File: src/rtl/seq_counter_arbiter.sv
// seq_counter_arbiter
//   Round-robin arbiter that shares one step-enabled sequence counter between
//   N_REQ requesters. For each granted run it restarts the counter, issues
//   the requested number of step enables, then hands back the final code.
//
// Ports
//   clk      rising-edge clock
//   clear    asynchronous active-low reset
//   req      per-requester run request (level, held until done/abandoned)
//   len      per-requester step count, slice i = len[i*LEN_W +: LEN_W];
//            0 means 2^LEN_W steps
//   seq_q    current code from the sequence counter
//   seq_clr  one-cycle restart pulse to the counter
//   step_en  counter advances on each edge where high
//   grant    one-hot owner of the counter, 0 when idle
//   busy     high in every state except IDLE
//   done     one-cycle completion pulse to the owner
//   result   counter code captured at completion, held until the next one
//   abort    one-cycle pulse when the owner drops req mid-run
module seq_counter_arbiter #(
    parameter int N_REQ = 4,
    parameter int CNT_W = 4,
    parameter int LEN_W = 4
) (
    input  logic                   clk,
    input  logic                   clear,
    input  logic [N_REQ-1:0]       req,
    input  logic [N_REQ*LEN_W-1:0] len,
    input  logic [CNT_W-1:0]       seq_q,
    output logic                   seq_clr,
    output logic                   step_en,
    output logic [N_REQ-1:0]       grant,
    output logic                   busy,
    output logic [N_REQ-1:0]       done,
    output logic [CNT_W-1:0]       result,
    output logic                   abort
);

    localparam int IW = $clog2(N_REQ);
    // A zero length field stands for a full 2^LEN_W-step run.
    localparam logic [LEN_W:0] REM_FULL = (LEN_W+1)'(1) << LEN_W;

    typedef enum logic [1:0] {IDLE, CLR, RUN, DONE} state_t;

    state_t               state_reg, state_next;
    logic [N_REQ-1:0]     grant_reg, grant_next;
    logic [IW-1:0]        ptr_reg, ptr_next;
    logic [LEN_W:0]       rem_reg, rem_next;
    logic                 seq_clr_reg, seq_clr_next;
    logic                 step_en_reg, step_en_next;
    logic [N_REQ-1:0]     done_reg, done_next;
    logic [CNT_W-1:0]     result_reg, result_next;
    logic                 abort_reg, abort_next;
    logic                 busy_reg, busy_next;

    logic [LEN_W-1:0]     len_arr [N_REQ];
    logic [IW-1:0]        win;
    logic [IW-1:0]        cand;
    logic                 found;
    logic                 owner_req;

    generate
        for (genvar gi = 0; gi < N_REQ; gi++) begin : g_len
            assign len_arr[gi] = len[gi*LEN_W +: LEN_W];
        end
    endgenerate

    // Round-robin search: first set req bit strictly after the pointer, wrapping.
    always_comb begin
        win   = ptr_reg;
        cand  = ptr_reg;
        found = 1'b0;
        for (int k = 1; k <= N_REQ; k++) begin
            cand = IW'((int'(ptr_reg) + k) % N_REQ);
            if (!found && req[cand]) begin
                found = 1'b1;
                win   = cand;
            end
        end
    end

    // The owner still wants the counter only while its own req bit is held.
    assign owner_req = |(req & grant_reg);

    always_ff @(posedge clk or negedge clear) begin
        if (!clear) begin
            state_reg   <= IDLE;
            grant_reg   <= '0;
            ptr_reg     <= IW'(N_REQ - 1);
            rem_reg     <= '0;
            seq_clr_reg <= 1'b0;
            step_en_reg <= 1'b0;
            done_reg    <= '0;
            result_reg  <= '0;
            abort_reg   <= 1'b0;
            busy_reg    <= 1'b0;
        end else begin
            state_reg   <= state_next;
            grant_reg   <= grant_next;
            ptr_reg     <= ptr_next;
            rem_reg     <= rem_next;
            seq_clr_reg <= seq_clr_next;
            step_en_reg <= step_en_next;
            done_reg    <= done_next;
            result_reg  <= result_next;
            abort_reg   <= abort_next;
            busy_reg    <= busy_next;
        end
    end

    always_comb begin
        state_next   = state_reg;
        grant_next   = grant_reg;
        ptr_next     = ptr_reg;
        rem_next     = rem_reg;
        seq_clr_next = 1'b0;
        step_en_next = 1'b0;
        done_next    = '0;
        result_next  = result_reg;
        abort_next   = 1'b0;

        unique case (state_reg)
            IDLE: begin
                if (found) begin
                    state_next   = CLR;
                    grant_next   = N_REQ'(1) << win;
                    ptr_next     = win;
                    seq_clr_next = 1'b1;
                    rem_next     = (len_arr[win] == '0) ? REM_FULL
                                                        : {1'b0, len_arr[win]};
                end
            end
            CLR: begin
                if (!owner_req) begin
                    state_next = IDLE;
                    grant_next = '0;
                    abort_next = 1'b1;
                end else begin
                    state_next   = RUN;
                    step_en_next = 1'b1;
                end
            end
            RUN: begin
                // Every RUN cycle has step_en high, so each edge here is one step.
                rem_next = rem_reg - 1'b1;
                if (!owner_req) begin
                    state_next = IDLE;
                    grant_next = '0;
                    abort_next = 1'b1;
                end else if (rem_reg == (LEN_W+1)'(1)) begin
                    state_next = DONE;
                    done_next  = grant_reg;
                end else begin
                    step_en_next = 1'b1;
                end
            end
            DONE: begin
                // The last step has landed, so seq_q now holds the final code.
                result_next = seq_q;
                grant_next  = '0;
                state_next  = IDLE;
            end
            default: state_next = IDLE;
        endcase

        busy_next = (state_next != IDLE);
    end

    assign seq_clr = seq_clr_reg;
    assign step_en = step_en_reg;
    assign grant   = grant_reg;
    assign busy    = busy_reg;
    assign done    = done_reg;
    assign result  = result_reg;
    assign abort   = abort_reg;

endmodule

File: config.mk
export PLATFORM = ihp-sg13g2
export DESIGN_NAME = seq_counter_arbiter
export DESIGN_NICKNAME = d
export VERILOG_FILES = /design/src/rtl/seq_counter_arbiter.sv
export SDC_FILE = /design/constraint.sdc
export NUM_CORES = 1
export LEC_CHECK = 0
export ABC_AREA = 1
export CORE_UTILIZATION = 55
export CTS_BUF_LIST = sg13g2_buf_4
export CTS_CLUSTER_DIAMETER = 30
export DETAILED_ROUTE_END_ITERATION = 10
export DONT_BUFFER_PORTS = 1
export PLACE_DENSITY = 0.72
export SETUP_SLACK_MARGIN = 0.15
export SYNTH_ARGS = -nofsm -noshare
export SYNTH_HDL_FRONTEND = slang
export SYNTH_SLANG_ARGS = --single-unit
export TNS_END_PERCENT = 20
File: constraint.sdc
create_clock -name clk -period 2.2 [get_ports clk]
set_input_delay 0.66 -clock clk [delete_from_list [all_inputs] [get_ports clk]]
set_output_delay 0.66 -clock clk [all_outputs]
set_load 0.03 [all_outputs]
==> results.toml, run 1 <==
[finish]
area_delta_synth_final_pct = 1.649
multi_input_area_um2 = 1350
fillers = 255
layout.nets = 224
drive_above_1_share_pct = 14.57
stdcell_area_um2 = 2796
regArea_um2 = 1225
largest_reg_flops = 5
final_common_cell = "nand2_1"
final_cell_mix = "41 x nand2_1, 25 x dfrbpq_1, 21 x inv_1, 20 x nor2_1, 16 x nand3_1"
n_antenna_cell = 0

[placement]
dp_hpwl_um = 3748
placed_area_um2 = 2705
port_buffers = 0
routabilityCongestion = 0.5323

[timing]
finalSetupViolCount = 0
grt_setup_unrepaired = "false"
fmax_ghz = 0.5584
setup_tns_ps = 0
worst_pin_slew_ps = 324.8
drv_fanout = 0
min_period_ps = 1791
skew_ps = 2.365
slew_violations = 0
finalHoldWorstSlack_ps = 337.5
relSlewSlack_pct = 87.05
hold_viol = 0
min_period_over_period_pct = 81.40

[drt]
wire_per_inst_um = 23.09
metal2_length_um = 2319
ant_nets = 0
vias = 1206
wl_metal3_um = 2208
wl_metal4_um = 68
viasPerCell = 6.060
first_iter_violations = 51
wirelength_um = 4595
drc = 0
dr.pass1.iters = 4

[yosys]
yosysTopAreaCellShare_pct = 44.53
ys_seq_elements = 25
synthCells = 191
seq_area_frac_synth_pct = 44.53
syn_avg_cell_area_um2 = 14.40
yosys_warnings = 1
synth_cell_type_count = 25
synth_area_leader_cell = "dfrbpq_1"
synth.top_cells.by_area = "dfrbpq_1 45%, nand2_1 11%, nand3_1 5.3%, nor2_1 5.3%, nand2_2 5.1%"
syn_nets = 217
syn-cell-area_um2 = 2751

[worst_setup_path]
crit_type = "input pin to flip-flop"
worstSetupStartpointType = "input pin"
timing.rr.start = "ptr_reg[0]"
arrival_ps = 1870
cp.required_ps = 2280
crit_path_start = "req[3]"
worstPathMaxFanout = 8
end_kind = "flip-flop"

[clock_network]
cts_max_level = 2
clk_pin_slew_ps = 40
cts_hold_buf = 0
clk_latency_ps = 190
clockRootBuffer = "buf_4"
cts_buffers = 5
cts_buffer_depth = 2
clock-sinks = 25
cts_tree = "done"

[die]
start_util_pct = 57.69
ioPinCount = 42
die_height_um = 105.7
rows = 18
core_area_um2 = 4768
nWellTaps = 0
die_w_um = 105.7
die_area_um2 = 11180

[run_status]
status = "finished clean"

[global_routing]
groute.usage.overall_pct = 6.152
grt_overflow = 0
grt_pass1_wl_um = 7610
grt_max_degree = 26
grt_pass1_vias = 1208
grt_antenna_before_repair = 0

[flow_run]
cap_viol_max_count = 0

[min_path]
hp-start = "rem_reg[3]"
min_path_type = "flip-flop to flip-flop"
==> cells in the mapped netlist <==
cell type	count
a221oi_1	1
nor2b_2	1
buf_16	1
nor2b_1	10
a21o_1	1
dfrbpq_1	25
o21ai_1	8
nand2_1	41
nand3_1	16
nand2_2	13
buf_4	1
inv_1	18
nor3_2	2
mux2_1	4
inv_8	1
a21oi_1	9
nor3_1	2
nor2_1	20
nand3b_1	1
nand2b_1	2
a21oi_2	1
a22oi_1	1
nor2_2	5
xnor2_1	6
xor2_1	1
==> stage by stage <==
step / setup slack [ps] / util, % / cells
finish: 409.3 / 58.64 / 199
global route: 213.8 / 58.64 / 199
CTS: 377.3 / 58.60 / 199
detailed placement: 215.4 / 56.74 / 191
global placement: 275.7 / 56.74 / 191
floorplan: 444.8 / - / 191
==> critical path: stages <==
cell,delay [ps]
nand2_2,30
nand2_2,70
nand2_2,70
nand2_2,90
nor2b_1,70
nand2_1,50
nand2_1,40
nand2_1,130
buf_1,180
nand3_1,70
nand2_1,60
nor2b_1,70
nand2_1,90
nor3_2,100
nor2b_1,50
nor2b_2,40
==> worst paths after layout <==
check	endpoint	slack [ps]	cells past startpoint
max in group asynchronous	done[2]	1610	0
min in group asynchronous	result[3]	570	0
setup / recovery	rem_reg[4]	410	16
setup reg to reg	rem_reg[4]	420	14
hold reg to reg	rem_reg[3]	340	2
hold / removal	rem_reg[3]	340	2
==> routing by layer <==
layer / up-vias / share of wire, % / global-route usage, %
Metal5: - / 0 / 0
Metal4: 0 / 1.5 / 0
Metal3: 26 / 48 / 9.636
Metal2: 534 / 50 / 15.71
Metal1: 646 / - / -
==> timing repair <==
action                                 in CTS  in global routing
endpoints found under the hold margin       0                  0
setup buffers                               0                  0
setup endpoints to repair                   0                  1
resized for setup                           0                  1
==> final cells by class <==
class	count	share of cell area (%)
inverters	19	4.153
clock buffers	5	2.596
clock inverters	3	0.5840
multi-input cells	145	48.28
repair buffers	2	0.5840
flip-flops and latches	25	43.80
==> cells by family (layout without fill, tap and decap cells) <==
group / count (synthesis) / after routing / synth area share, %
AND/OR/NAND/NOR: 113 / 113 / 35.22
AO/OA/AOI/OAI: 21 / 21 / 7.519
flip-flops: 25 / 25 / 44.53
XOR/XNOR: 7 / 7 / 3.694
buffers and inverters: 21 / 29 / 6.399
multiplexers: 4 / 4 / 2.639
Power of run 1 is left out: the tool's default activity adds up to more than one toggle a clock period on the data nets, which glitch-free logic cannot reach.
==> inputs of run 2 (changes only) <==
Settings changed: ABC_AREA 1 to 0, PLACE_DENSITY 0.72 to 0.75.
Clock period 2.2 ns to 1.6 ns, I/O delays scaled along.
==> run 2 against run 1 <==
  * Count of clock-buffer cells in the layout did not move
  * Core utilization up 3.3 points
  * Sequential cell count unchanged
  * Synthesized area down 15%
  * Wire length shrank 17%
  * Non-clock buffer count up 3
  * Sequential share of layout area increased by 7.0 points
  * Worst setup slack worse by 130 ps
  * Final cell count fell by 30%
  * Hold slack worse by 14 ps
==> results.toml, run 2 <==
[finish]
drive_above_1_share_pct = 5.714
largest_reg_flops = 5
final_cell_mix = "25 x dfrbpq_1, 18 x inv_1, 14 x o21ai_1, 10 x nand2_1"
area_delta_synth_final_pct = 3.588
layout.nets = 165
stdcell_area_um2 = 2410
n_antenna_cell = 0
final_common_cell = "dfrbpq_1"
utilization_pct = 61.94
fillers = 191

[drt]
vias = 957
wirelength_um = 3795
wire_per_inst_um = 27.11
drc = 0
dr.pass1.iters = 4
viasPerCell = 6.836
first_iter_violations = 72
ant_nets = 0

[timing]
setup_tns_ps = 0
grt_setup_unrepaired = "false"
slew_violations = 0
min_period_ps = 1321
fmax_ghz = 0.7572
relSlewSlack_pct = 88.92
hold_viol = 0
finalSetupViolCount = 0
min_period_over_period_pct = 82.54
worst_pin_slew_ps = 277.8
fin_ws_ps = 279.4
skew_ps = 4.641
finalHoldWorstSlack_ps = 323.0
drv_fanout = 0

[clock_network]
clockRootBuffer = "buf_4"
post_cts_resized = 0
clk_latency_ps = 190
clk_pin_slew_ps = 50
cts_max_level = 2
cts_hold_buf = 0
cts_buffer_depth = 2
cts_tree = "done"
cts_buffers = 5
cts_setup_buffers = 0
clock-sinks = 25

[power_and_ir_drop]
power.clock.fraction_pct = 10.3
p_seq_share_pct = 62.0
p_comb_share_pct = 27.8
power_density_nw_per_um2 = 998.7
p_sw_share_pct = 30.18
switchingPower_uw = 726.3
p_int_mw = 1.680
ir_worst_vdd_mv = 5.921
total_leakage_power_nw = 105.4

[worst_setup_path]
worstPathCellList = "and2_1 -> a21oi_1 -> o21ai_1 -> buf_2 -> mux4_1 -> or4_1 -> a22oi_1"
cp.required_ps = 1660
crit_type = "flip-flop to flip-flop"
end_kind = "flip-flop"
reg2reg_slack_ps = 280
critPathSlowestCell = "dfrbpq_1"
worstSetupStartpointType = "flip-flop"
critical-path-max-stage-delay_ps = 260
arrival_ps = 1380
worstPathMaxFanout = 8
timing.rr.start = "ptr_reg[1]"
crit_path_start = "ptr_reg[1]"

[placement]
dp_hpwl_um = 2999
dp_slack_ps = 85.40
port_buffers = 0
routabilityCongestion = 0.5649
placed_area_um2 = 2321

[min_path]
min_path_type = "flip-flop to flip-flop"
hp-start = "rem_reg[3]"

[yosys]
synth.top_cells.by_area = "dfrbpq_1 53%, mux2_1 5.5%, o21ai_1 5.5%, mux4_1 4.9%, a22oi_1 3.7%"
seq_area_frac_synth_pct = 52.66
yosysTopAreaCellShare_pct = 52.66
ys.flop_type = "dfrbpq_1"
synthCells = 132
yosysMostFrequentCell = "dfrbpq_1"
syn_nets = 158
yosys_warnings = 1
syn_avg_cell_area_um2 = 17.62
ys_top_cells_by_count = "25 x dfrbpq_1, 15 x inv_1, 14 x o21ai_1"
synth_cell_type_count = 26
syn-cell-area_um2 = 2326
synth_area_leader_cell = "dfrbpq_1"
ys_seq_elements = 25

[flow_run]
cap_viol_max_count = 0

[run_status]
status = "finished clean"

[die]
nWellTaps = 0
rows = 16
start_util_pct = 59.79
die_w_um = 100.0
ioPinCount = 42
die_height_um = 100.0
core_area_um2 = 3890
die_area_um2 = 10010

[global_routing]
grt_max_degree = 26
grt_antenna_before_repair = 0
grt_pass1_vias = 917
groute.usage.overall_pct = 5.687
grt_pass1_wl_um = 6012
grt_overflow = 0
-- run 2: cell types whose count changed in the layout (fill, tap and decap cells not counted), sizes merged, moves of 6 or more --
cell	change
and2	+8
nand3	-15
nor2	-18
o21ai	+6
nand2	-44
a22oi	+7
-- run 2: per-layer routing --
| layer | global-route usage, % | vias up | wire [um] |
|---|---|---|---|
| Metal5 | 0 | - | 0 |
| Metal4 | 0 | 0 | 131 |
| Metal3 | 8.630 | 31 | 1731 |
| Metal2 | 14.88 | 436 | 1931 |
| Metal1 | - | 490 | - |
-- run 2: path summary, 6_finish.rpt --
| kind | endpoint | cells past startpoint |
|---|---|---|
| setup reg to reg | rem_reg[4] | 7 |
| setup / recovery | rem_reg[4] | 7 |
| min in group asynchronous | rem_reg[2] | 0 |
| max in group asynchronous | result[3] | 0 |
| hold reg to reg | rem_reg[3] | 2 |
| hold / removal | rem_reg[3] | 2 |
-- run 2: final cells by class --
class	count	area, um2	area share, %
Clock buffer	5	72.58	3.012
Sequential cell	25	1225	50.83
Inverter	15	81.65	3.389
Multi-Input combinational cell	87	968.9	40.21
Clock inverter	3	16.33	0.6777
Timing Repair Buffer	5	45.36	1.883
-- run 2: logic make-up (layout without fill, tap and decap cells) --
family / Yosys count / count (layout) / synth area share (%)
AO/OA/AOI/OAI: 29 / 29 / 12.31
flip-flops: 25 / 25 / 52.66
AND/OR/NAND/NOR: 46 / 46 / 17.47
XOR/XNOR: 1 / 1 / 0.6241
buffers and inverters: 20 / 28 / 5.695
multiplexers: 11 / 11 / 11.23
-- run 2: per-stage QoR --
step	power, mW	cells
after floorplan	2.025	132
after global placement	2.140	132
after detailed placement	2.172	132
after CTS	2.424	140
after global routing	2.538	140
final	2.406	140
-- run 2: critical path, delay by kind of cell (launching register included) --
kind / cells / cell delay (ps)
compound gates: 3 / 190
buf+inv: 1 / 150
flops: 1 / 260
mux: 1 / 260
simple gates: 2 / 330
-- run 2: power groups by stage --
stage          Combinational (mW)  Clock, mW  Sequential (mW)
2_1_floorplan               0.574          0             1.45
3_3_place_gp                0.638          0             1.50
3_5_place_dp                0.665          0             1.51
4_1_cts                     0.670      0.257             1.50
5_1_grt                     0.743      0.276             1.52
6_report                    0.668      0.247             1.49
No activity file was read; power rests on OpenSTA's default activity.
==> inputs of run 3 (changes only) <==
Clock period 1.6 ns to 1.2 ns, I/O delays scaled along.
==> run 3 against run 2 <==
  * The run now ends with negative setup slack unresolved
  * Largest cell class unchanged
  * Die area unchanged
  * Register-to-register slack worse by 340 ps
  * Sequential share of layout area fell by 3.9 points
==> results.toml, run 3 (synthesized netlist as in run 2, its figures left out) <==
[die]
rows = 16
die_area_um2 = 10010
die_height_um = 100.0
core_area_um2 = 3890
die_w_um = 100.0
ioPinCount = 42
start_util_pct = 59.79
nWellTaps = 0

[clock_network]
cts_hold_buf = 0
clk_pin_slew_ps = 50
cts_max_level = 2
clockRootBuffer = "buf_4"
cts_buffer_depth = 2
clock-sinks = 25
clk_latency_ps = 190
cts_buffers = 5
cts_tree = "done"

[global_routing]
grt_pass1_vias = 972
grt_pass1_wl_um = 6429
grt_max_degree = 26
groute.usage.overall_pct = 6.054
grt_overflow = 0
grt_antenna_before_repair = 0

[worst_setup_path]
crit_type = "flip-flop to flip-flop"
r2r_end = "rem_reg[4]"
worstSetupStartpointType = "flip-flop"
cp.required_ps = 1260
worstPathMaxFanout = 6
reg2reg_slack_ps = -60
end_kind = "flip-flop"
timing.rr.start = "ptr_reg[1]"
arrival_ps = 1330
r2r_cells = 9

[timing]
relSlewSlack_pct = 91.71
min_period_over_period_pct = 105.2
hold_viol = 0
drv_fanout = 0
worst_pin_slew_ps = 207.8
fmax_ghz = 0.7919
grt_setup_unrepaired = "true"
fin_ws_ps = -62.77
setup_tns_ps = -150.8
min_period_ps = 1263
slew_violations = 0
skew_ps = 5.054
finalSetupViolCount = 5

[placement]
dp_slack_ps = -135.4
placed_area_um2 = 2468
port_buffers = 0
dp_hpwl_um = 3236
routabilityCongestion = 0.5721

[flow_run]
cap_viol_max_count = 0

[drt]
vias = 1011
wl_metal3_um = 1750
viasPerCell = 6.358
wirelength_um = 4138
top_layer = "Metal4"
ant_nets = 0
drc = 0
metal2_length_um = 2229
first_iter_violations = 88
wire_per_inst_um = 26.03
wl_metal4_um = 158
dr.pass1.iters = 4

[power_and_ir_drop]
ir_worst_vdd_mv = 12.96
total_leakage_power_nw = 91.83
power_density_nw_per_um2 = 1313

[run_status]
status = "finished with violations"
violations = "negative setup slack"

[finish]
final_common_cell = "dfrbpq_1"
drive_above_1_share_pct = 11.32
layout.nets = 184
largest_reg_flops = 5
stdcell_area_um2 = 2615
n_antenna_cell = 0
area_delta_synth_final_pct = 12.40
final_cell_mix = "24 x dfrbpq_1, 19 x buf_1, 18 x inv_1, 14 x o21ai_1, 9 x nand2_1"

[min_path]
min_path_type = "input pin to async pin"
-- run 3: changes by cell type in the layout (fill, tap and decap cells not counted), sizes merged --
cell  before  now
buf       10   29
-- run 3: how the worst max path moves through the flow --
stage	slack, ps	end	start	cells past startpoint
after floorplan	-80	rem_reg[4]	req[1]	7
after global placement	-100	rem_reg[4]	req[1]	7
after detailed placement	-140	rem_reg[4]	req[1]	7
after CTS	-50	rem_reg[4]	ptr_reg[1]	8
after global routing	-150	rem_reg[4]	ptr_reg[1]	8
final	-60	rem_reg[4]	ptr_reg[1]	9
-- run 3: where the power goes --
group,internal [mW],switching [mW]
sequential,1.62,0.276
clock,0.161,0.164
combinational,0.610,0.603
total,2.39,1.04
-- run 3: through the flow --
stage	hold slack (ps)	power, mW	cells	util [%]
5_1_grt	257.1	3.626	159	67.21
4_1_cts	268.5	3.416	159	66.70
2_1_floorplan	278.6	2.701	132	-
3_5_place_dp	298.4	3.053	149	63.43
6_report	265.4	3.432	159	67.21
3_3_place_gp	291.6	3.003	149	63.43
-- run 3: what timing repair did --
action,4_1_cts,5_1_grt
pin swaps,2,7
endpoints found under the setup margin,9,15
setup buffers,2,0
cloned,0,0
resized for setup,6,4
endpoints found under the hold margin,0,0
-- run 3: metal layers --
metal   GRT usage (%)  vias to the layer above
Metal1              -                      527
Metal2          16.67                      449
Metal3          8.554                       35
Metal4              0                        0
Metal5              0                        -
-- run 3: area by class of cell --
class                           instances  area [um2]
Inverter                               15       81.65
Clock buffer                            5       72.58
Fill cell                             199        1276
Sequential cell                        25        1227
Clock inverter                          3       16.33
Timing Repair Buffer                   24       212.3
Multi-Input combinational cell         87        1005
-- run 3: worst max-delay path, stage by stage (launching register included) --
cell	delay [ps]
dfrbpq_2	200
buf_2	80
and2_1	80
a21oi_2	80
o21ai_1	100
buf_8	110
mux2_1	140
a22oi_1	70
or4_1	210
a22oi_1	80
